Note: the PDK is modified. The flow below ran on ASAP7 with modified .lib files, in which the cells' delays, pin capacitances and power were randomly rescaled. The results are therefore not those of the original ASAP7. The other PDK files (.lef, .gds, wire RC) are unchanged.

[src/rtl/qenc_pkg.sv]
// Shared types and constants for the quadrature encoder emulator.
// Phase is packed as {A,B}; the next-phase tables are indexed by the current phase.
package qenc_pkg;

  typedef enum logic {
    IDLE = 1'b0,
    RUN  = 1'b1
  } qenc_state_e;

  // Entry i (bits [2i+1:2i]) is the phase that follows phase i.
  // CW walks 00->10->11->01->00; CCW walks the same ring backwards.
  localparam logic [7:0] CW_NEXT  = {2'b01, 2'b11, 2'b00, 2'b10};
  localparam logic [7:0] CCW_NEXT = {2'b10, 2'b00, 2'b11, 2'b01};

  localparam int unsigned PERIOD_MIN        = 1;
  localparam int unsigned BOUNCE_MIN_PERIOD = 4;

  function automatic logic [1:0] next_phase(input logic [1:0] ph, input logic dir);
    logic [7:0] tbl;
    tbl = dir ? CW_NEXT : CCW_NEXT;
    return tbl[{ph, 1'b0} +: 2];
  endfunction

endpackage

[src/rtl/qenc_tick_div.sv]
// Loadable down-counter that fires a one-cycle tick every period_i cycles.
// The load cycle itself counts as the first cycle, so period 1 ticks on the load.
module qenc_tick_div #(
  parameter int PERIOD_W = 16
) (
  input  logic                clk,
  input  logic                reset,
  input  logic                load_i,
  input  logic                en_i,
  input  logic [PERIOD_W-1:0] period_i,
  output logic                tick_o
);

  localparam logic [PERIOD_W-1:0] ONE = PERIOD_W'(1);

  logic [PERIOD_W-1:0] cnt_q;
  logic [PERIOD_W-1:0] cnt_d;
  logic [PERIOD_W-1:0] cnt_dec;
  logic                active;

  always_comb begin
    active  = load_i || en_i;
    cnt_dec = (load_i ? period_i : cnt_q) - ONE;
    tick_o  = active && (cnt_dec == '0);
    cnt_d   = cnt_q;
    if (tick_o) begin
      cnt_d = period_i;
    end else if (active) begin
      cnt_d = cnt_dec;
    end
  end

  always_ff @(posedge clk) begin
    if (reset) begin
      cnt_q <= '0;
    end else begin
      cnt_q <= cnt_d;
    end
  end

endmodule

[src/rtl/quadrature_encoder_tx.sv]
// Quadrature A/B emulator: emits cmd_steps Gray-coded edges, one every cmd_period cycles.
// Define QENC_BOUNCE_EN to build the optional one-cycle contact-bounce glitch on each edge.
module quadrature_encoder_tx
  import qenc_pkg::*;
#(
  parameter int STEP_W   = 8,
  parameter int PERIOD_W = 16,
  parameter int POS_W    = 16
) (
  input  logic                clk,
  input  logic                reset,
  // Handshake: a command transfers on a rising clk edge where cmd_valid && cmd_ready;
  // cmd_ready is high only in IDLE, and cmd_valid while busy is simply not taken.
  input  logic                cmd_valid,
  output logic                cmd_ready,
  input  logic [STEP_W-1:0]   cmd_steps,
  input  logic                cmd_dir,
  input  logic [PERIOD_W-1:0] cmd_period,
  input  logic                bounce_en,
  output logic                enc_a,
  output logic                enc_b,
  output logic                busy,
  output logic                done,
  output logic [POS_W-1:0]    position,
  output qenc_state_e         dbg_state_o
);

  qenc_state_e         state_q, state_d;
  logic [1:0]          phase_q, phase_d;
  logic [POS_W-1:0]    pos_q, pos_d;
  logic [STEP_W-1:0]   rem_q, rem_d;
  logic                dir_q, dir_d;
  logic [PERIOD_W-1:0] period_q, period_d;
  logic                done_q, done_d;

  logic                accept;
  logic                load;
  logic                tick;
  logic                cur_dir;
  logic [STEP_W-1:0]   cur_rem;
  logic [PERIOD_W-1:0] eff_period;
  logic [PERIOD_W-1:0] div_period;

  assign accept     = cmd_valid && (state_q == IDLE);
  assign eff_period = (cmd_period == '0) ? PERIOD_W'(PERIOD_MIN) : cmd_period;
  assign load       = accept && (cmd_steps != '0);
  assign div_period = load ? eff_period : period_q;
  // With period 1 the first edge lands on the accept edge, so use the fresh command fields.
  assign cur_dir    = accept ? cmd_dir : dir_q;
  assign cur_rem    = accept ? cmd_steps : rem_q;

  qenc_tick_div #(.PERIOD_W(PERIOD_W)) u_div (
    .clk      (clk),
    .reset    (reset),
    .load_i   (load),
    .en_i     (state_q == RUN),
    .period_i (div_period),
    .tick_o   (tick)
  );

  always_comb begin
    state_d  = state_q;
    phase_d  = phase_q;
    pos_d    = pos_q;
    rem_d    = rem_q;
    dir_d    = dir_q;
    period_d = period_q;
    done_d   = 1'b0;
    if (accept) begin
      dir_d    = cmd_dir;
      period_d = eff_period;
      rem_d    = cmd_steps;
      if (cmd_steps == '0) begin
        done_d = 1'b1;
      end else begin
        state_d = RUN;
      end
    end
    if (tick) begin
      phase_d = next_phase(phase_q, cur_dir);
      pos_d   = cur_dir ? pos_q + POS_W'(1) : pos_q - POS_W'(1);
      rem_d   = cur_rem - STEP_W'(1);
      if (cur_rem == STEP_W'(1)) begin
        state_d = IDLE;
        done_d  = 1'b1;
      end
    end
  end

  always_ff @(posedge clk) begin
    if (reset) begin
      state_q  <= IDLE;
      phase_q  <= 2'b00;
      pos_q    <= '0;
      rem_q    <= '0;
      dir_q    <= 1'b0;
      period_q <= PERIOD_W'(PERIOD_MIN);
      done_q   <= 1'b0;
    end else begin
      state_q  <= state_d;
      phase_q  <= phase_d;
      pos_q    <= pos_d;
      rem_q    <= rem_d;
      dir_q    <= dir_d;
      period_q <= period_d;
      done_q   <= done_d;
    end
  end

`ifdef QENC_BOUNCE_EN
  logic [1:0]          enc_q, enc_d;
  logic [1:0]          mask_q, mask_d;
  logic [1:0]          stage_q, stage_d;
  logic [PERIOD_W-1:0] cur_period;

  assign cur_period = accept ? eff_period : period_q;

  // Stage 1 flips the changed line back for one cycle, stage 2 restores it.
  always_comb begin
    enc_d   = enc_q;
    mask_d  = mask_q;
    stage_d = 2'd0;
    case (stage_q)
      2'd1: begin
        enc_d   = enc_q ^ mask_q;
        stage_d = 2'd2;
      end
      2'd2: enc_d = phase_q;
      default: ;
    endcase
    if (tick) begin
      enc_d   = phase_d;
      mask_d  = phase_d ^ phase_q;
      stage_d = (bounce_en && (cur_period >= PERIOD_W'(BOUNCE_MIN_PERIOD))) ? 2'd1 : 2'd0;
    end
  end

  always_ff @(posedge clk) begin
    if (reset) begin
      enc_q   <= 2'b00;
      mask_q  <= 2'b00;
      stage_q <= 2'd0;
    end else begin
      enc_q   <= enc_d;
      mask_q  <= mask_d;
      stage_q <= stage_d;
    end
  end

  assign {enc_a, enc_b} = enc_q;
`else
  logic unused_bounce;
  assign unused_bounce  = bounce_en;
  assign {enc_a, enc_b} = phase_q;
`endif

  assign cmd_ready   = (state_q == IDLE);
  assign busy        = (state_q == RUN);
  assign done        = done_q;
  assign position    = pos_q;
  assign dbg_state_o = state_q;

endmodule

[config.mk]
export PLATFORM = asap7
export DESIGN_NAME = quadrature_encoder_tx
export DESIGN_NICKNAME = d
export VERILOG_FILES = /design/src/rtl/qenc_pkg.sv /design/src/rtl/qenc_tick_div.sv /design/src/rtl/quadrature_encoder_tx.sv
export SDC_FILE = /design/constraint.sdc
export NUM_CORES = 1
export LEC_CHECK = 0
export BUFFER_PORTS_ARGS = -buffer_cell BUFx4_ASAP7_75t_R
export CAP_MARGIN = 20
export CORE_MARGIN = 1
export CORE_UTILIZATION = 60
export CORNER = TC
export CTS_CLUSTER_DIAMETER = 50
export DETAILED_ROUTE_END_ITERATION = 7
export PLACE_DENSITY = 0.8
export SKIP_LAST_GASP = 1
export SLEW_MARGIN = 20
export SYNTH_ARGS = -nofsm -noshare
export SYNTH_HDL_FRONTEND = slang
export SYNTH_SLANG_ARGS = --single-unit
export TC_NLDM_LIB_FILES = /design/modified/asap7sc7p5t_AO_RVT_TT_nldm_211120.lib /design/modified/asap7sc7p5t_INVBUF_RVT_TT_nldm_220122.lib /design/modified/asap7sc7p5t_OA_RVT_TT_nldm_211120.lib /design/modified/asap7sc7p5t_SIMPLE_RVT_TT_nldm_211120.lib /design/modified/asap7sc7p5t_SEQ_RVT_TT_nldm_220123.lib
export TNS_END_PERCENT = 20
[constraint.sdc]
# times in ps, capacitances in fF
create_clock -name clk -period 687 [get_ports clk]
set_input_delay 103.05 -clock clk [delete_from_list [all_inputs] [get_ports clk]]
set_output_delay 103.05 -clock clk [all_outputs]
set_load 2 [all_outputs]
[asap7_excerpts/config.mk]
# Excerpt of asap7/config.mk
# The design's config.mk overrides what is set with ?=.
export DONT_USE_CELLS          = *x1p*_ASAP7* *xp*_ASAP7*
export DONT_USE_CELLS          += SDF* ICG*
export IO_PLACER_H             ?= M4
export IO_PLACER_V             ?= M5
export MIN_ROUTING_LAYER       ?= M2
export MIN_CLK_ROUTING_LAYER   ?= M4
export MAX_ROUTING_LAYER       ?= M7
[asap7_excerpts/tech.lef]
# Excerpt of asap7/lef/asap7_tech_1x_201209.lef
LAYER M1
  TYPE ROUTING ;
  DIRECTION VERTICAL ;
  PITCH 0.036 ;
  WIDTH 0.018 ;
END M1
LAYER M2
  TYPE ROUTING ;
  DIRECTION HORIZONTAL ;
  WIDTH 0.018 ;
  PITCH 0.045 0.036 ;
END M2
LAYER M3
  TYPE ROUTING ;
  DIRECTION VERTICAL ;
  PITCH 0.036 ;
  WIDTH 0.018 ;
END M3
LAYER M4
  TYPE ROUTING ;
  DIRECTION HORIZONTAL ;
  PITCH 0.048 ;
  WIDTH 0.024 ;
END M4
LAYER M5
  TYPE ROUTING ;
  DIRECTION VERTICAL ;
  PITCH 0.048 ;
  WIDTH 0.024 ;
END M5
LAYER M6
  TYPE ROUTING ;
  DIRECTION HORIZONTAL ;
  PITCH 0.064 ;
  WIDTH 0.032 ;
END M6
LAYER M7
  TYPE ROUTING ;
  DIRECTION VERTICAL ;
  PITCH 0.064 ;
  WIDTH 0.032 ;
  TYPE ROUTING ;
  DIRECTION VERTICAL ;
END M7
# Excerpt of asap7/lef/asap7sc7p5t_28_R_1x_220121a.lef
SITE asap7sc7p5t
  CLASS CORE ;
  SIZE 0.054 BY 0.270 ;
END asap7sc7p5t
[asap7_excerpts/setRC.tcl]
# Excerpt of asap7/setRC.tcl
# kohm/um and fF/um, for estimates until the routed wires are extracted.
set_layer_rc -layer M2 -resistance 4.62311E-02 -capacitance 1.84542E-01
set_layer_rc -layer M3 -resistance 3.63251E-02 -capacitance 1.53955E-01
set_layer_rc -layer M4 -resistance 2.03083E-02 -capacitance 1.89434E-01
set_layer_rc -layer M5 -resistance 1.93005E-02 -capacitance 1.71593E-01
set_layer_rc -layer M6 -resistance 1.18619E-02 -capacitance 1.76146E-01
set_layer_rc -layer M7 -resistance 1.25311E-02 -capacitance 1.47030E-01
set_wire_rc -signal -resistance 3.23151E-02 -capacitance 1.73323E-01
set_wire_rc -clock -resistance 5.13971E-02 -capacitance 1.44549E-01
[asap7_excerpts/modified/cells.lib]
/* modified .lib (not the original values) */
/* An excerpt, not the whole library; the values are the modified ones that the flow read. It holds,
   for a selection of cell families, the type with the most instances after synthesis (run 1). Some
   cells of the worst setup path after synthesis (run 1) are included. Some of that path's arcs have
   their delay table, with only the index points near the path's slews and loads. Where several
   tables fit an arc's edges, the slowest sets its delay; tables that set no delay on this path are
   left out. The other tables are samples, cut to their first index points. Units and nominal
   conditions, the same in each file, are given once. Everything else is left out. */
/* /design/modified/asap7sc7p5t_AO_RVT_TT_nldm_211120.lib (modified) */
library (asap7sc7p5t_AO_RVT_TT_nldm_211120) {
  delay_model : table_lookup;
  capacitive_load_unit (1,ff);
  leakage_power_unit : "1pW";
  time_unit : "1ps";
  voltage_unit : "1V";
  nom_voltage : 0.7;
  lu_table_template (delay_template_7x7_x1) {
    variable_1 : input_net_transition;
    variable_2 : total_output_net_capacitance;
  }
  cell (AO21x1_ASAP7_75t_R) {
    area : 0.08748;
    leakage_power () {
      value : 53.3865;
    }
    pin (Y) {
      direction : output;
      function : "(A1 * A2) + (B)";
    }
    pin (A1) {
      direction : input;
      capacitance : 0.578266;
      rise_capacitance : 0.578266;
      fall_capacitance : 0.569378;
    }
    pin (A2) {
      direction : input;
      capacitance : 0.592821;
      rise_capacitance : 0.592821;
      fall_capacitance : 0.592394;
    }
    pin (B) {
      direction : input;
      capacitance : 0.593566;
      rise_capacitance : 0.58709;
      fall_capacitance : 0.593566;
    }
  }
  cell (AOI211x1_ASAP7_75t_R) {
    area : 0.17496;
    pin (Y) {
      direction : output;
      function : "(!A1 * !B * !C) + (!A2 * !B * !C)";
      timing () {
        related_pin : "A1";
        timing_sense : negative_unate;
        timing_type : combinational;
        cell_fall (delay_template_7x7_x1) {
          index_1 ("20, 40, 80, 160");
          index_2 ("2.88, 5.76, 11.52");
          values ( \
            "25.3428, 39.06, 66.2133", \
            "29.37, 43.0947, 70.2846", \
            "36.2695, 51.1142, 78.1112", \
            "47.069, 64.4571, 94.283" \
          );
        }
      }
    }
    pin (A1) {
      direction : input;
      capacitance : 0.854206;
      rise_capacitance : 0.845895;
      fall_capacitance : 0.854206;
    }
    pin (A2) {
      direction : input;
      capacitance : 0.94126;
      rise_capacitance : 0.924845;
      fall_capacitance : 0.94126;
    }
    pin (B) {
      direction : input;
      capacitance : 0.915899;
      rise_capacitance : 0.901642;
      fall_capacitance : 0.915899;
    }
    pin (C) {
      direction : input;
      capacitance : 1.00276;
      rise_capacitance : 1.00276;
      fall_capacitance : 1.00205;
    }
  }
}
/* /design/modified/asap7sc7p5t_INVBUF_RVT_TT_nldm_220122.lib (modified) */
library (asap7sc7p5t_INVBUF_RVT_TT_nldm_211120) {
  lu_table_template (delay_template_7x7_x1) {
    variable_1 : input_net_transition;
    variable_2 : total_output_net_capacitance;
  }
  cell (BUFx2_ASAP7_75t_R) {
    area : 0.0729;
    leakage_power () {
      value : 110.505;
    }
    pin (Y) {
      direction : output;
      function : "A";
    }
    pin (A) {
      direction : input;
      capacitance : 0.737305;
      rise_capacitance : 0.737305;
      fall_capacitance : 0.737237;
    }
  }
  cell (BUFx3_ASAP7_75t_R) {
    area : 0.08748;
    pin (Y) {
      direction : output;
      function : "A";
      timing () {
        related_pin : "A";
        timing_sense : positive_unate;
        timing_type : combinational;
        cell_fall (delay_template_7x7_x1) {
          index_1 ("10, 20");
          index_2 ("5.76, 11.52");
          values ( \
            "14.8374, 18.9077", \
            "17.0634, 21.0304" \
          );
        }
      }
    }
    pin (A) {
      direction : input;
      capacitance : 0.868834;
      rise_capacitance : 0.868834;
      fall_capacitance : 0.868801;
    }
  }
  cell (INVx1_ASAP7_75t_R) {
    area : 0.04374;
    leakage_power () {
      value : 41.9502;
    }
    pin (Y) {
      direction : output;
      function : "!A";
      timing () {
        related_pin : "A";
        timing_sense : negative_unate;
        timing_type : combinational;
        cell_rise (delay_template_7x7_x1) {
          index_1 ("5, 10");
          index_2 ("0.72, 1.44");
          values ( \
            "5.04222, 7.18411", \
            "6.35053, 8.47961" \
          );
        }
      }
    }
    pin (A) {
      direction : input;
      capacitance : 0.77491;
      rise_capacitance : 0.77491;
      fall_capacitance : 0.774559;
    }
  }
}
/* /design/modified/asap7sc7p5t_OA_RVT_TT_nldm_211120.lib (modified) */
library (asap7sc7p5t_OA_RVT_TT_nldm_211120) {
  lu_table_template (delay_template_7x7_x1) {
    variable_1 : input_net_transition;
    variable_2 : total_output_net_capacitance;
  }
  power_lut_template (power_template_7x7_x1) {
    variable_1 : input_transition_time;
    variable_2 : total_output_net_capacitance;
  }
  cell (OA211x2_ASAP7_75t_R) {
    area : 0.11664;
    leakage_power () {
      value : 98.2365;
    }
    pin (Y) {
      direction : output;
      function : "(A1 * B * C) + (A2 * B * C)";
      internal_power () {
        related_pin : "C";
        when : "(!A1 * A2 * B)";
        rise_power (power_template_7x7_x1) {
          index_1 ("5, 10, 20");
          index_2 ("1.44, 2.88");
          values ( \
            "0.284624, 0.293973", \
            "0.281642, 0.291202", \
            "0.279519, 0.288346" \
          );
        }
      }
    }
    pin (A1) {
      direction : input;
      capacitance : 0.575949;
      rise_capacitance : 0.570085;
      fall_capacitance : 0.575949;
    }
    pin (A2) {
      direction : input;
      capacitance : 0.609951;
      rise_capacitance : 0.609648;
      fall_capacitance : 0.609951;
    }
    pin (B) {
      direction : input;
      capacitance : 0.464698;
      rise_capacitance : 0.464698;
      fall_capacitance : 0.457308;
    }
    pin (C) {
      direction : input;
      capacitance : 0.477256;
      rise_capacitance : 0.477256;
      fall_capacitance : 0.46711;
    }
  }
  cell (OAI21x1_ASAP7_75t_R) {
    area : 0.11664;
    pin (Y) {
      direction : output;
      function : "(!A1 * !A2) + (!B)";
      timing () {
        related_pin : "A2";
        timing_sense : negative_unate;
        timing_type : combinational;
        cell_rise (delay_template_7x7_x1) {
          index_1 ("20, 40");
          index_2 ("2.88, 5.76");
          values ( \
            "20.1134, 29.9642", \
            "24.5593, 34.6674" \
          );
        }
      }
    }
    pin (A1) {
      direction : input;
      capacitance : 1.31263;
      rise_capacitance : 1.31263;
      fall_capacitance : 1.29452;
    }
    pin (A2) {
      direction : input;
      capacitance : 1.12395;
      rise_capacitance : 1.12395;
      fall_capacitance : 1.12386;
    }
    pin (B) {
      direction : input;
      capacitance : 1.47581;
      rise_capacitance : 1.47329;
      fall_capacitance : 1.47581;
    }
  }
}
/* /design/modified/asap7sc7p5t_SIMPLE_RVT_TT_nldm_211120.lib (modified) */
library (asap7sc7p5t_SIMPLE_RVT_TT_nldm_211120) {
  lu_table_template (delay_template_7x7_x1) {
    variable_1 : input_net_transition;
    variable_2 : total_output_net_capacitance;
  }
  power_lut_template (power_template_7x7_x1) {
    variable_1 : input_transition_time;
    variable_2 : total_output_net_capacitance;
  }
  cell (AND2x2_ASAP7_75t_R) {
    area : 0.08748;
    leakage_power () {
      value : 86.8759;
    }
    pin (Y) {
      direction : output;
      function : "(A * B)";
    }
    pin (A) {
      direction : input;
      capacitance : 0.734656;
      rise_capacitance : 0.734656;
      fall_capacitance : 0.714557;
    }
    pin (B) {
      direction : input;
      capacitance : 0.800009;
      rise_capacitance : 0.799558;
      fall_capacitance : 0.800009;
    }
  }
  cell (AND4x1_ASAP7_75t_R) {
    area : 0.10206;
    pin (Y) {
      direction : output;
      function : "(A * B * C * D)";
      timing () {
        related_pin : "B";
        timing_sense : positive_unate;
        timing_type : combinational;
        cell_fall (delay_template_7x7_x1) {
          index_1 ("20, 40, 80");
          index_2 ("0.72, 1.44");
          values ( \
            "13.0237, 14.7715", \
            "16.4048, 18.22", \
            "20.9563, 22.8428" \
          );
        }
      }
    }
    pin (A) {
      direction : input;
      capacitance : 0.903822;
      rise_capacitance : 0.902064;
      fall_capacitance : 0.903822;
    }
    pin (B) {
      direction : input;
      capacitance : 0.839832;
      rise_capacitance : 0.839832;
      fall_capacitance : 0.822577;
    }
    pin (C) {
      direction : input;
      capacitance : 0.834942;
      rise_capacitance : 0.834942;
      fall_capacitance : 0.814857;
    }
    pin (D) {
      direction : input;
      capacitance : 0.863024;
      rise_capacitance : 0.863024;
      fall_capacitance : 0.843299;
    }
  }
  cell (FAx1_ASAP7_75t_R) {
    area : 0.20412;
    leakage_power () {
      value : 106.094;
    }
    pin (CON) {
      direction : output;
      function : "(!A * !B) + (!A * !CI) + (!B * !CI)";
      timing () {
        related_pin : "A";
        timing_sense : negative_unate;
        timing_type : combinational;
        cell_rise (delay_template_7x7_x1) {
          index_1 ("5, 10, 20");
          index_2 ("0.72, 1.44, 2.88");
          values ( \
            "17.0978, 22.1133, 32.0896", \
            "18.522, 23.5854, 33.5495", \
            "21.0704, 26.1275, 36.1312" \
          );
        }
      }
    }
    pin (SN) {
      direction : output;
      function : "(A * B * !CI) + (A * !B * CI) + (!A * B * CI) + (!A * !B * !CI)";
    }
    pin (A) {
      direction : input;
      capacitance : 1.8635;
      rise_capacitance : 1.85976;
      fall_capacitance : 1.8635;
    }
    pin (B) {
      direction : input;
      capacitance : 2.03664;
      rise_capacitance : 2.03578;
      fall_capacitance : 2.03664;
    }
    pin (CI) {
      direction : input;
      capacitance : 1.52435;
      rise_capacitance : 1.52215;
      fall_capacitance : 1.52435;
    }
  }
  cell (NAND2x1_ASAP7_75t_R) {
    area : 0.08748;
    leakage_power () {
      value : 77.5502;
    }
    pin (Y) {
      direction : output;
      function : "(!A) + (!B)";
      timing () {
        related_pin : "A";
        timing_sense : negative_unate;
        timing_type : combinational;
        cell_rise (delay_template_7x7_x1) {
          index_1 ("5, 10, 20");
          index_2 ("0.72, 1.44");
          values ( \
            "10.0658, 12.9411", \
            "11.7297, 14.6994", \
            "15.2782, 18.1919" \
          );
        }
      }
    }
    pin (A) {
      direction : input;
      capacitance : 1.00008;
      rise_capacitance : 1.00008;
      fall_capacitance : 0.963511;
    }
    pin (B) {
      direction : input;
      capacitance : 1.00023;
      rise_capacitance : 0.998731;
      fall_capacitance : 1.00023;
    }
  }
  cell (NOR2x1_ASAP7_75t_R) {
    area : 0.08748;
    leakage_power () {
      value : 38.5695;
    }
    pin (Y) {
      direction : output;
      function : "(!A * !B)";
      timing () {
        related_pin : "A";
        timing_sense : negative_unate;
        timing_type : combinational;
        cell_rise (delay_template_7x7_x1) {
          index_1 ("5, 10");
          index_2 ("0.72, 1.44, 2.88");
          values ( \
            "5.50771, 7.17269, 10.4527", \
            "6.40001, 8.07812, 11.3752" \
          );
        }
      }
    }
    pin (A) {
      direction : input;
      capacitance : 1.06144;
      rise_capacitance : 1.02157;
      fall_capacitance : 1.06144;
    }
    pin (B) {
      direction : input;
      capacitance : 1.07821;
      rise_capacitance : 1.07821;
      fall_capacitance : 1.07559;
    }
  }
  cell (OR3x1_ASAP7_75t_R) {
    area : 0.08748;
    leakage_power () {
      value : 93.8472;
    }
    pin (Y) {
      direction : output;
      function : "(A) + (B) + (C)";
    }
    pin (A) {
      direction : input;
      capacitance : 0.822198;
      rise_capacitance : 0.822198;
      fall_capacitance : 0.819283;
    }
    pin (B) {
      direction : input;
      capacitance : 0.768756;
      rise_capacitance : 0.753023;
      fall_capacitance : 0.768756;
    }
    pin (C) {
      direction : input;
      capacitance : 0.769154;
      rise_capacitance : 0.751952;
      fall_capacitance : 0.769154;
    }
  }
  cell (OR5x1_ASAP7_75t_R) {
    area : 0.11664;
    pin (Y) {
      direction : output;
      function : "(A) + (B) + (C) + (D) + (E)";
      timing () {
        related_pin : "E";
        timing_sense : positive_unate;
        timing_type : combinational;
        cell_fall (delay_template_7x7_x1) {
          index_1 ("10, 20");
          index_2 ("1.44, 2.88, 5.76");
          values ( \
            "48.4984, 55.4201, 66.6882", \
            "50.2939, 57.2098, 68.4761" \
          );
        }
      }
    }
    pin (A) {
      direction : input;
      capacitance : 0.718159;
      rise_capacitance : 0.718159;
      fall_capacitance : 0.716263;
    }
    pin (B) {
      direction : input;
      capacitance : 0.652837;
      rise_capacitance : 0.636837;
      fall_capacitance : 0.652837;
    }
    pin (C) {
      direction : input;
      capacitance : 0.650528;
      rise_capacitance : 0.634069;
      fall_capacitance : 0.650528;
    }
    pin (D) {
      direction : input;
      capacitance : 0.651404;
      rise_capacitance : 0.635287;
      fall_capacitance : 0.651404;
    }
    pin (E) {
      direction : input;
      capacitance : 0.703262;
      rise_capacitance : 0.685978;
      fall_capacitance : 0.703262;
    }
  }
  cell (XNOR2x2_ASAP7_75t_R) {
    area : 0.16038;
    leakage_power () {
      value : 104.076;
    }
    pin (Y) {
      direction : output;
      function : "(A * B) + (!A * !B)";
      internal_power () {
        related_pin : "B";
        when : "!A";
        rise_power (power_template_7x7_x1) {
          index_1 ("5, 10, 20");
          index_2 ("1.44, 2.88");
          values ( \
            "0.661083, 0.671664", \
            "0.655738, 0.665881", \
            "0.647868, 0.65801" \
          );
        }
      }
    }
    pin (A) {
      direction : input;
      capacitance : 1.31308;
      rise_capacitance : 1.30733;
      fall_capacitance : 1.31308;
    }
    pin (B) {
      direction : input;
      capacitance : 1.26947;
      rise_capacitance : 1.26947;
      fall_capacitance : 1.12829;
    }
  }
  cell (XOR2x2_ASAP7_75t_R) {
    area : 0.16038;
    pin (Y) {
      direction : output;
      function : "(A * !B) + (!A * B)";
      timing () {
        related_pin : "B";
        timing_sense : positive_unate;
        timing_type : combinational;
        when : "!A";
        cell_fall (delay_template_7x7_x1) {
          index_1 ("5, 10, 20");
          index_2 ("1.44, 2.88");
          values ( \
            "17.1056, 19.4618", \
            "17.9732, 20.3239", \
            "19.6955, 22.0482" \
          );
        }
      }
    }
    pin (A) {
      direction : input;
      capacitance : 1.24313;
      rise_capacitance : 1.13285;
      fall_capacitance : 1.24313;
    }
    pin (B) {
      direction : input;
      capacitance : 1.31224;
      rise_capacitance : 1.31224;
      fall_capacitance : 1.30185;
    }
  }
}
/* /design/modified/asap7sc7p5t_SEQ_RVT_TT_nldm_220123.lib (modified) */
library (asap7sc7p5t_SEQ_RVT_TT_nldm_220123) {
  lu_table_template (delay_template_7x7) {
    variable_1 : input_net_transition;
    variable_2 : total_output_net_capacitance;
  }
  power_lut_template (passive_power_template_7x1) {
    variable_1 : input_transition_time;
  }
  cell (DFFHQNx1_ASAP7_75t_R) {
    area : 0.2916;
    leakage_power () {
      value : 142.437;
    }
    pin (QN) {
      direction : output;
      function : "IQN";
      timing () {
        related_pin : "CLK";
        timing_sense : non_unate;
        timing_type : rising_edge;
        cell_rise (delay_template_7x7) {
          index_1 ("5, 10, 20");
          index_2 ("0.72, 1.44");
          values ( \
            "41.2593, 45.5475", \
            "42.7779, 47.0709", \
            "45.6452, 49.9395" \
          );
        }
      }
    }
    pin (CLK) {
      direction : input;
      capacitance : 0.526957;
      rise_capacitance : 0.526658;
      fall_capacitance : 0.526957;
      internal_power () {
        when : "(!D * !QN)";
        fall_power (passive_power_template_7x1) {
          index_1 ("5, 10");
          values ( \
            "0.728773, 0.724414" \
          );
        }
      }
    }
    pin (D) {
      direction : input;
      capacitance : 0.620292;
      rise_capacitance : 0.620292;
      fall_capacitance : 0.616834;
    }
    ff (IQN,IQNN) {
      clocked_on : "CLK";
      next_state : "!D";
    }
  }
}
# results with the modified .lib
### Cells and area after synthesis (run 1), for the excerpt's cell types

Cells by type
* DFFHQNx1: count 61, area of all instances 17.788 µm²
* INVx1: count 39, area of all instances 1.706 µm²
* NAND2x1: count 37, area of all instances 3.237 µm²
* NOR2x1: count 37, area of all instances 3.237 µm²
* BUFx2: count 35, area of all instances 2.552 µm²
* OR3x1: count 33, area of all instances 2.887 µm²
* OA211x2: count 31, area of all instances 3.616 µm²
* AO21x1: count 31, area of all instances 2.712 µm²
* XNOR2x2: count 28, area of all instances 4.491 µm²
* AND2x2: count 22, area of all instances 1.925 µm²
* OAI21x1: count 13, area of all instances 1.516 µm²
* AND4x1: count 10, area of all instances 1.021 µm²
* AOI211x1: count 6, area of all instances 1.050 µm²
* OR5x1: count 6, area of all instances 0.700 µm²
* XOR2x2: count 5, area of all instances 0.802 µm²
* BUFx3: count 4, area of all instances 0.350 µm²
* FAx1: count 1, area of all instances 0.204 µm²
* other types (16): count 107, area of all instances 12.655 µm²
* all cells: count 506, area of all instances 62.446 µm²

### Slew, load and delay along the worst setup path after synthesis (run 1)

No wires, ideal clock.

* path type: input to register
* input arrival: 103.0 ps

Arcs
* OR4x1: pins D->Y, edges fall->fall, input slew 0.0 ps, fanout 1, output load 0.70 fF, cell delay 33.8 ps
* OR5x1: pins E->Y, edges fall->fall, input slew 13.2 ps, fanout 2, output load 2.25 fF, cell delay 53.0 ps
* OAI21x1: pins A2->Y, edges fall->rise, input slew 25.9 ps, fanout 5, output load 5.43 fF, cell delay 30.2 ps
* AOI211x1: pins A1->Y, edges rise->fall, input slew 48.4 ps, fanout 5, output load 4.84 fF, cell delay 40.3 ps
* AND4x1: pins B->Y, edges fall->fall, input slew 63.1 ps, fanout 1, output load 1.30 fF, cell delay 20.5 ps
* XOR2x2: pins B->Y, edges fall->fall, input slew 8.7 ps, fanout 2, output load 1.73 fF, cell delay 18.2 ps
* OR5x1: pins D->Y, edges fall->fall, input slew 8.4 ps, fanout 4, output load 3.32 fF, cell delay 56.1 ps
* OR2x2: pins B->Y, edges fall->fall, input slew 32.6 ps, fanout 4, output load 4.07 fF, cell delay 35.0 ps
* BUFx3: pins A->Y, edges fall->fall, input slew 19.2 ps, fanout 10, output load 10.49 fF, cell delay 20.2 ps
* AOI211x1: pins C->Y, edges fall->rise, input slew 17.0 ps, fanout 1, output load 1.26 fF, cell delay 15.5 ps
* OA31x2: pins A3->Y, edges rise->rise, input slew 22.2 ps, fanout 1, output load 0.62 fF, cell delay 24.5 ps

* arrival: 450.4 ps
* data required time: 671.0 ps
* path slack: 220.5 ps

# results with the modified .lib
==> summary.md, run 1 <==
| Metric | Value |
|---|---|
| FF+latch area | `between 15 and 20 um2` |
| Pwr Total | `0.3421 mW` |
| Fillers | `~570` |
| Reg-to-Reg End | `done$_SDFF_PP0_` |
| First-pass GRT wire length | `about 2.0 mm` |
| Worst Path Buf+Inv | `3` |
| Clock Power Share | `roughly 23%` |
| Finished Layout Cells | `611` |
| Detail Placement HPWL | `844.6 um` |
| Placed Area | `between 60 and 70 um2` |
| Worst r2r path cells | `12` |
| Min cycle time layout | `between 500 and 600 ps` |
| Initial core utilization | `a little over 60%` |
| R2r setup slk | `approximately 130 ps` |
| Worst-Skew Late Latency | `between 40 and 50 ps` |
| F_max | `about 1700 MHz` |
| Combinational group share of total power | `between 30% and 40%` |
| Clock root cell | `BUFx2` |
| Pre-CTS setup slack | `between 70 and 80 ps` |
| Area added between synthesis and finish | `9.923%` |
| Fin Hold WS | `55.57 ps` |
| Critical path type | `in -> reg` |
| Crit-path max cell delay | `71 ps` |
| Via count | `4,605` |
| Endpoint class of the critical path | `flop` |
| M4 WL | `100 um` |
| TritonCTS Buffers | `9` |
| Chip Width | `between 10 and 15 um` |
| M3 wire length | `~600 um` |
| Largest fanout on the critical path | `27` |
| Setup Total Neg Slack | `0 ps` |
| Reg-to-reg startpoint | `busy$_SDFF_PP0_` |
| H-tree levels | `3` |
| Post-CTS setup buffers | `0` |
| Most used cell, CP | `BUFx3` |
| Mapped Area | `62.45 um2` |
| Drc violations | `0` |
| Placed Cells | `595` |
| CTS Hold Bufs | `0` |
| Layout cell share with drive strength beyond 1 | `35.01%` |
| Multi-input logic area | `about 40 um2` |
| Clock Path Buffers | `2` |
| Worst hold path type | `reg -> reg` |
| CTS tree | `built` |
| Setup ws final | `107.9 ps` |
| Sw Ratio | `30.17%` |
| Antenna Nets Post-Route | `0` |
| WHS Path Cells | `1` |
| Worst vdd ir | `between 0.0015 and 0.002 V` |
| HP Start | `u_div.cnt_q[6]$_SDFFE_PP0P_` |
| Slowest cell on crit path | `OR2x2` |
| Clock Skew | `between 4 and 5 ps` |
| Clock slew at reported path FFs | `22 ps` |
| Critical Path RT | `a little over 700 ps` |
| Family with the most delay on the worst path | `simple AND/OR/NAND/NOR gates` |
| Top layer in use | `M5` |
| RD Place Congestion | `between 0.5 and 0.6` |
| Clk sink count | `about 60` |
| Min-Delay Endpoint | `u_div.cnt_q[6]$_SDFFE_PP0P_` |
| Port Buf Inserts | `49` |
| Diodes inserted | `0` |
| Initial DRC Count | `between 100 and 150` |
| Layout net count | `562` |
| Post-Syn Instances | `506` |
| Pleak | `just under 40 nW` |
| Routed length on M2 | `around 470 um` |
| Syn Nets | `~540` |
| Least-Margin Pin Slew | `192.4 ps` |
| Max Cap Viol | `0` |
| Die Area | `148.9 um2` |
| RSZ-0062 raised after global routing | `false` |
| Synth warn | `1` |
| Fin area | `68.64 um2` |
| Max-slew violation count | `0` |
| Final worst-path cycle share | `84.29%` |
| Status | `finished clean` |
| Row count | `37` |
| Startpoint Class | `input port` |
| Seq/Total Area, Yosys | `about 28%` |
| Crit path from | `cmd_steps[7]` |
| Crit-path cells | `BUFx4 > OR4x1 > OAI21x1 > BUFx3 > NAND2x1 > AOI211x1 > AND4x1 > XOR2x2 > OR5x1 > BUFx3 > OR2x2 > OR3x1 > AOI21x1` |
| Die H | `approximately 12 um` |
| Final Util | `67.68%` |
| DRT Pass-1 Iters | `3` |
| Slew HR | `roughly two fifths` |
| #FFs+latches synth | `between 60 and 70` |
| Ports | `around 50` |
| CTS resizes | `0` |
| Final setup viols | `0` |
| Switching power of the nets | `~0.10 mW` |
| Pwr Density | `about 5000 nW/um2` |
| Total core area | `about 100 um2` |
| Vias per cell | `around 7.5` |
| Final WL | `~1.2 mm` |
| CP arrival | `606 ps` |
| Vias in the first global route | `4,267` |
| GRT Util Overall | `roughly a tenth` |
| Largest net degree at the start of global routing | `38` |
| Global route overflow | `0` |
| Internal power | `0.2389 mW` |
| Netlist cell types | `33` |
| Seq pwr share | `approximately 45%` |
| Routed wire per std cell | `between 1.5 and 2 um` |
| Post-Syn Area per Cell | `around 0.12 um2` |
| Final hold vios | `0` |
## worst register-to-register path, stage by stage, from the launching register on
cell and delay [ps]:
DFFHQNx1 86, AND2x2 46, OAI21x1 24, BUFx3 25
NAND2x1 61, AOI211x1 53, AND4x1 23, XOR2x2 20
OR5x1 45, BUFx3 23, OR2x2 77, OR3x1 54
AOI21x1 12
## logic make-up (layout without fill, tap and decap cells)
| kind of cell | after synthesis | count (layout) | synth area share, % |
|---|---|---|---|
| adders and majority gates | 1 | 1 | 0.3269 |
| xor gates and xnor gates | 33 | 33 | 8.475 |
| DFF | 61 | 61 | 28.48 |
| and+or+nand+nor | 196 | 196 | 28.95 |
| AOI/OAI and AO/OA | 136 | 136 | 26.15 |
| buffers and inverters | 79 | 110 | 7.611 |
## how the worst max path moves through the flow
stage,end,slack [ps],cells past startpoint
after CTS,done$_SDFF_PP0_,125,13
after detailed placement,done$_SDFF_PP0_,79,13
after global placement,done$_SDFF_PP0_,83,13
final,done$_SDFF_PP0_,108,13
after global routing,done$_SDFF_PP0_,103,13
after floorplan,u_div.cnt_q[4]$_SDFFE_PP0P_,221,11
## cells in the final DEF (no fill, tap or decap), types with 3 or more instances in the layout
master	Yosys	final
AND3x1	17	17
OR3x1	33	33
OR2x2	5	5
NOR2x1	37	37
XOR2x2	5	5
BUFx2	35	10
INVx1	39	39
BUFx3	4	6
XNOR2x2	28	28
OA31x2	3	3
AOI221x1	6	6
NAND2x1	37	37
AOI21x1	17	17
OR4x1	24	24
OAI21x1	13	13
BUFx8	0	3
OR5x1	6	6
OA21x2	19	19
BUFx4	0	49
AND4x1	10	10
AOI211x1	6	6
AO221x1	3	3
DFFHQNx1	61	61
OA211x2	31	31
AND2x2	22	22
AO21x1	31	31
## state kept, by name, indices dropped and copies added, names as in the netlist
name / cells
u_div.cnt_q: 16
busy: 1
position: 16
rem_q: 8
period_q: 16
phase_q: 2
dir_q: 1
done: 1
## cell usage after synthesis
| master | count | area share, % |
|---|---|---|
| DFFHQNx1 | 61 | 28 |
| INVx1 | 39 | 2.7 |
| NAND2x1 | 37 | 5.2 |
| NOR2x1 | 37 | 5.2 |
| BUFx2 | 35 | 4.1 |
| OR3x1 | 33 | 4.6 |
| AO21x1 | 31 | 4.3 |
| OA211x2 | 31 | 5.8 |
| XNOR2x2 | 28 | 7.2 |
| OR4x1 | 24 | 3.9 |
| AND2x2 | 22 | 3.1 |
| OA21x2 | 19 | 3.1 |
| AND3x1 | 17 | 2.4 |
| AOI21x1 | 17 | 3.2 |
| OAI21x1 | 13 | 2.4 |
| AND4x1 | 10 | 1.6 |
| AOI211x1 | 6 | 1.7 |
| AOI221x1 | 6 | 2.0 |
| OR5x1 | 6 | 1.1 |
| OR2x2 | 5 | 0.70 |
| XOR2x2 | 5 | 1.3 |
| BUFx3 | 4 | 0.56 |
| AO221x1 | 3 | 0.70 |
| OA31x2 | 3 | 1.1 |
| AND5x1 | 2 | 0.37 |
| AO22x1 | 2 | 0.42 |
| AO31x2 | 2 | 0.75 |
| AO32x1 | 2 | 0.37 |
| NOR3x1 | 2 | 0.51 |
| AO211x2 | 1 | 0.37 |
| BUFx6f | 1 | 0.23 |
| FAx1 | 1 | 0.33 |
| NAND2x2 | 1 | 0.23 |
## power groups by stage
stage | clock network, mW | logic [mW] | registers (mW)
5_1_grt | 0.0835 | 0.112 | 0.154
6_report | 0.0795 | 0.109 | 0.154
3_5_place_dp | 0 | 0.108 | 0.159
4_1_cts | 0.0797 | 0.108 | 0.154
2_1_floorplan | 0 | 0.0974 | 0.158
3_3_place_gp | 0 | 0.107 | 0.159
## final cells by class
cell class | count | share of cell area [%]
clock buffer | 14 | 2.039
sequential | 61 | 25.91
multi-input combinational | 366 | 58.14
tap | 74 | 3.144
inverter | 39 | 2.485
timing repair buffer | 55 | 8.050
clock inverter | 2 | 0.2336
## layer usage
metal,vias up,global-route usage (%)
M1,1839,-
M2,2494,22.54
M3,232,20.44
M4,40,2.887
M5,0,3.151
M6,0,0
M7,-,0
Power figures use the tool's default switching activity.
==> run 2, diff against run 1 <==
--- a/config.mk
+++ b/config.mk
@@ -8,11 +8,11 @@
 export BUFFER_PORTS_ARGS = -buffer_cell BUFx4_ASAP7_75t_R
 export CAP_MARGIN = 20
 export CORE_MARGIN = 1
-export CORE_UTILIZATION = 60
+export CORE_UTILIZATION = 54
 export CORNER = TC
 export CTS_CLUSTER_DIAMETER = 50
 export DETAILED_ROUTE_END_ITERATION = 7
-export PLACE_DENSITY = 0.8
+export PLACE_DENSITY = 0.76
 export SKIP_LAST_GASP = 1
 export SLEW_MARGIN = 20
 export SYNTH_ARGS = -nofsm -noshare
==> constraint.sdc (replaced) <==
# times in ps, capacitances in fF
create_clock -name clk -period 480 [get_ports clk]
set_input_delay 72 -clock clk [delete_from_list [all_inputs] [get_ports clk]]
set_output_delay 72 -clock clk [all_outputs]
set_load 2 [all_outputs]
# results with the modified .lib
==> run 2 against run 1 <==
Routed wire length is 3.8% higher. Non-clock buffer count is 15 higher. Sequential share of layout area is 0.75 points lower. Clock power is 71% higher. Combinational power is 49% higher. Critical path type unchanged. Critical endpoint is now u_div.cnt_q[8]$_SDFFE_PP0P_. Largest cell class unchanged.
==> summary.md, run 2 (synthesis results as in run 1) <==
| Metric | Value |
|---|---|
| Status | `finished clean` |
| Final worst-path cycle share | `between 90% and 100%` |
| Antenna Nets Post-Route | `0 (unchanged)` |
| CTS tree | `built` |
| M4 WL | `108 um (+8.0%)` |
| Final WL | `1.254 mm (+3.8%)` |
| Clock root cell | `BUFx4` |
| Most frequent cells in the layout | `DFFHQNx1 (61), BUFx4 (58), INVx1 (39), NOR2x1 (37), NAND2x1 (37)` |
| Pwr Density | `7342 nW/um2 (+47%)` |
| GRT Util Overall | `9.574% (-0.49 points)` |
| Most common cell after layout, fill and taps aside | `DFFHQNx1` |
| Clock Skew | `2.714 ps (-1.427 ps)` |
| Final Util | `62.79% (-4.9 points)` |
| Worst-Skew Late Latency | `39 ps (-3 ps)` |
| Chip Width | `12.75 um (+4.5%)` |
| Row count | `39 (+5.4%)` |
| Port Buf Inserts | `49 (unchanged)` |
| RD Place Congestion | `0.5626 (+4.6%)` |
| Layout cell share with drive strength beyond 1 | `36.78% (+1.8 points)` |
| Largest net degree at the start of global routing | `36 (-5.3%)` |
| Pleak | `41.85 nW (+7.4%)` |
| Post-CTS setup buffers | `0 (unchanged)` |
| Total core area | `112.6 um2 (+11%)` |
| Least-Margin Pin Slew | `200.0 ps (+7.664 ps)` |
| Endpoint class of the critical path | `flop` |
| Clock Path Buffers | `2 (unchanged)` |
| Ports | `51 (unchanged)` |
| RSZ-0062 raised after global routing | `false` |
| CTS resizes | `0 (unchanged)` |
| Vias per cell | `7.506 (-0.40%)` |
| Clock slew at reported path FFs | `13 ps (-9 ps)` |
| Slew HR | `37.49% (-2.4 points)` |
| Critical Path RT | `506 ps (-208 ps)` |
| Largest fanout on the critical path | `15 (-44%)` |
| Max-slew violation count | `0 (unchanged)` |
| Pre-CTS setup slack | `-1.604 ps (-80.31 ps)` |
| Max Cap Viol | `0 (unchanged)` |
| Detail Placement HPWL | `893 um (+5.7%)` |
| Fin area | `70.70 um2 (+3.0%)` |
| Initial DRC Count | `142 (+14%)` |
| Layout net count | `577 (+2.7%)` |
| Routed wire per std cell | `1.990 um (+0.68%)` |
| DRT Pass-1 Iters | `3 (unchanged)` |
| Critical path type | `in -> reg` |
| Final hold vios | `0 (unchanged)` |
| Fillers | `582 (+2.8%)` |
| Die H | `12.75 um (+4.5%)` |
| Die Area | `162.6 um2 (+9.3%)` |
| TritonCTS Buffers | `9 (unchanged)` |
| Drc violations | `0 (unchanged)` |
| Startpoint Class | `input port` |
| Multi-input logic area | `39.91 um2 (unchanged)` |
| Area added between synthesis and finish | `13.22%` |
| CTS Hold Bufs | `0 (unchanged)` |
| F_max | `around 2300 MHz` |
| Min cycle time layout | `roughly 440 ps` |
| M3 wire length | `607 um (+1.2%)` |
| Routed length on M2 | `502 um (+7.0%)` |
| Placed Area | `68.74 um2 (+2.5%)` |
| Setup ws final | `40.70 ps (-67.24 ps)` |
| Worst vdd ir | `0.002735 V (+76%)` |
| H-tree levels | `3 (unchanged)` |
| FF+latch area | `17.79 um2 (unchanged)` |
| Vias in the first global route | `4,343 (+1.8%)` |
| Initial core utilization | `55.46% (-6.1 points)` |
| First-pass GRT wire length | `2.052 mm (+3.7%)` |
| Via count | `4,729 (+2.7%)` |
| Diodes inserted | `0 (unchanged)` |
| CP arrival | `466 ps (-141 ps)` |
| Pwr Total | `0.5191 mW (+52%)` |
| Global route overflow | `0 (unchanged)` |
| Final setup viols | `0 (unchanged)` |
| Clk sink count | `61 (unchanged)` |
| Worst hold path type | `reg -> reg` |
## run 2: cell types whose count changed in the layout (fill, tap and decap cells not counted)
cell    delta
BUFx3     +12
INVx4      -1
BUFx10     +1
BUFx6f     +4
BUFx2     -10
BUFx4      +9
## run 2: report_power, final
part,internal (mW),switching (mW)
Combinational,0.0881,0.0736
Sequential,0.211,0.0108
Clock,0.0718,0.0641
## run 2: stage by stage
stage	hold slack (ps)	setup TNS (ps)	instances
2_1_floorplan	52.22	0	506
6_report	56.94	0	630
4_1_cts	56.93	0	630
3_3_place_gp	54.80	0	614
3_5_place_dp	56.13	-2.029	614
5_1_grt	57.68	0	630
## run 2: final timing paths
| path | from | end | slack, ps | depth (start not counted) |
|---|---|---|---|---|
| min | u_div.cnt_q[6]$_SDFFE_PP0P_ | u_div.cnt_q[6]$_SDFFE_PP0P_ | 57 | 1 |
| max reg2reg | busy$_SDFF_PP0_ | u_div.cnt_q[8]$_SDFFE_PP0P_ | 67 | 13 |
| min reg2reg | u_div.cnt_q[6]$_SDFFE_PP0P_ | u_div.cnt_q[6]$_SDFFE_PP0P_ | 57 | 1 |
| max | cmd_period[9] | u_div.cnt_q[8]$_SDFFE_PP0P_ | 41 | 13 |
## run 2: area by class of cell
cell class	count	share of cell area (%)
inverters	39	2.413
clock inverters	1	0.1031
clock buffers	15	2.660
repair buffers	70	10.00
flip-flops and latches	61	25.16
well taps	78	3.217
multi-input cells	366	56.44
## run 2: per-layer routing
metal  share of wire, %  vias to the layer above  global-route usage, %
M7                    0                        -                      0
M6                    0                        0                      0
M5                  2.9                        0                  3.135
M4                  8.6                       37                  2.089
M3                   48                      261                  18.67
M2                   40                     2562                  22.92
M1                    -                     1869                      -
## run 2: worst max-delay path: stages
cell     delay, ps
BUFx4           16
OR4x1           38
OR5x1           55
OAI21x1         32
AOI21x1         34
AND2x2          23
OR2x2           24
OR5x1           53
BUFx6f          16
BUFx3           19
NOR2x1          24
AO221x1         29
OA211x2         23
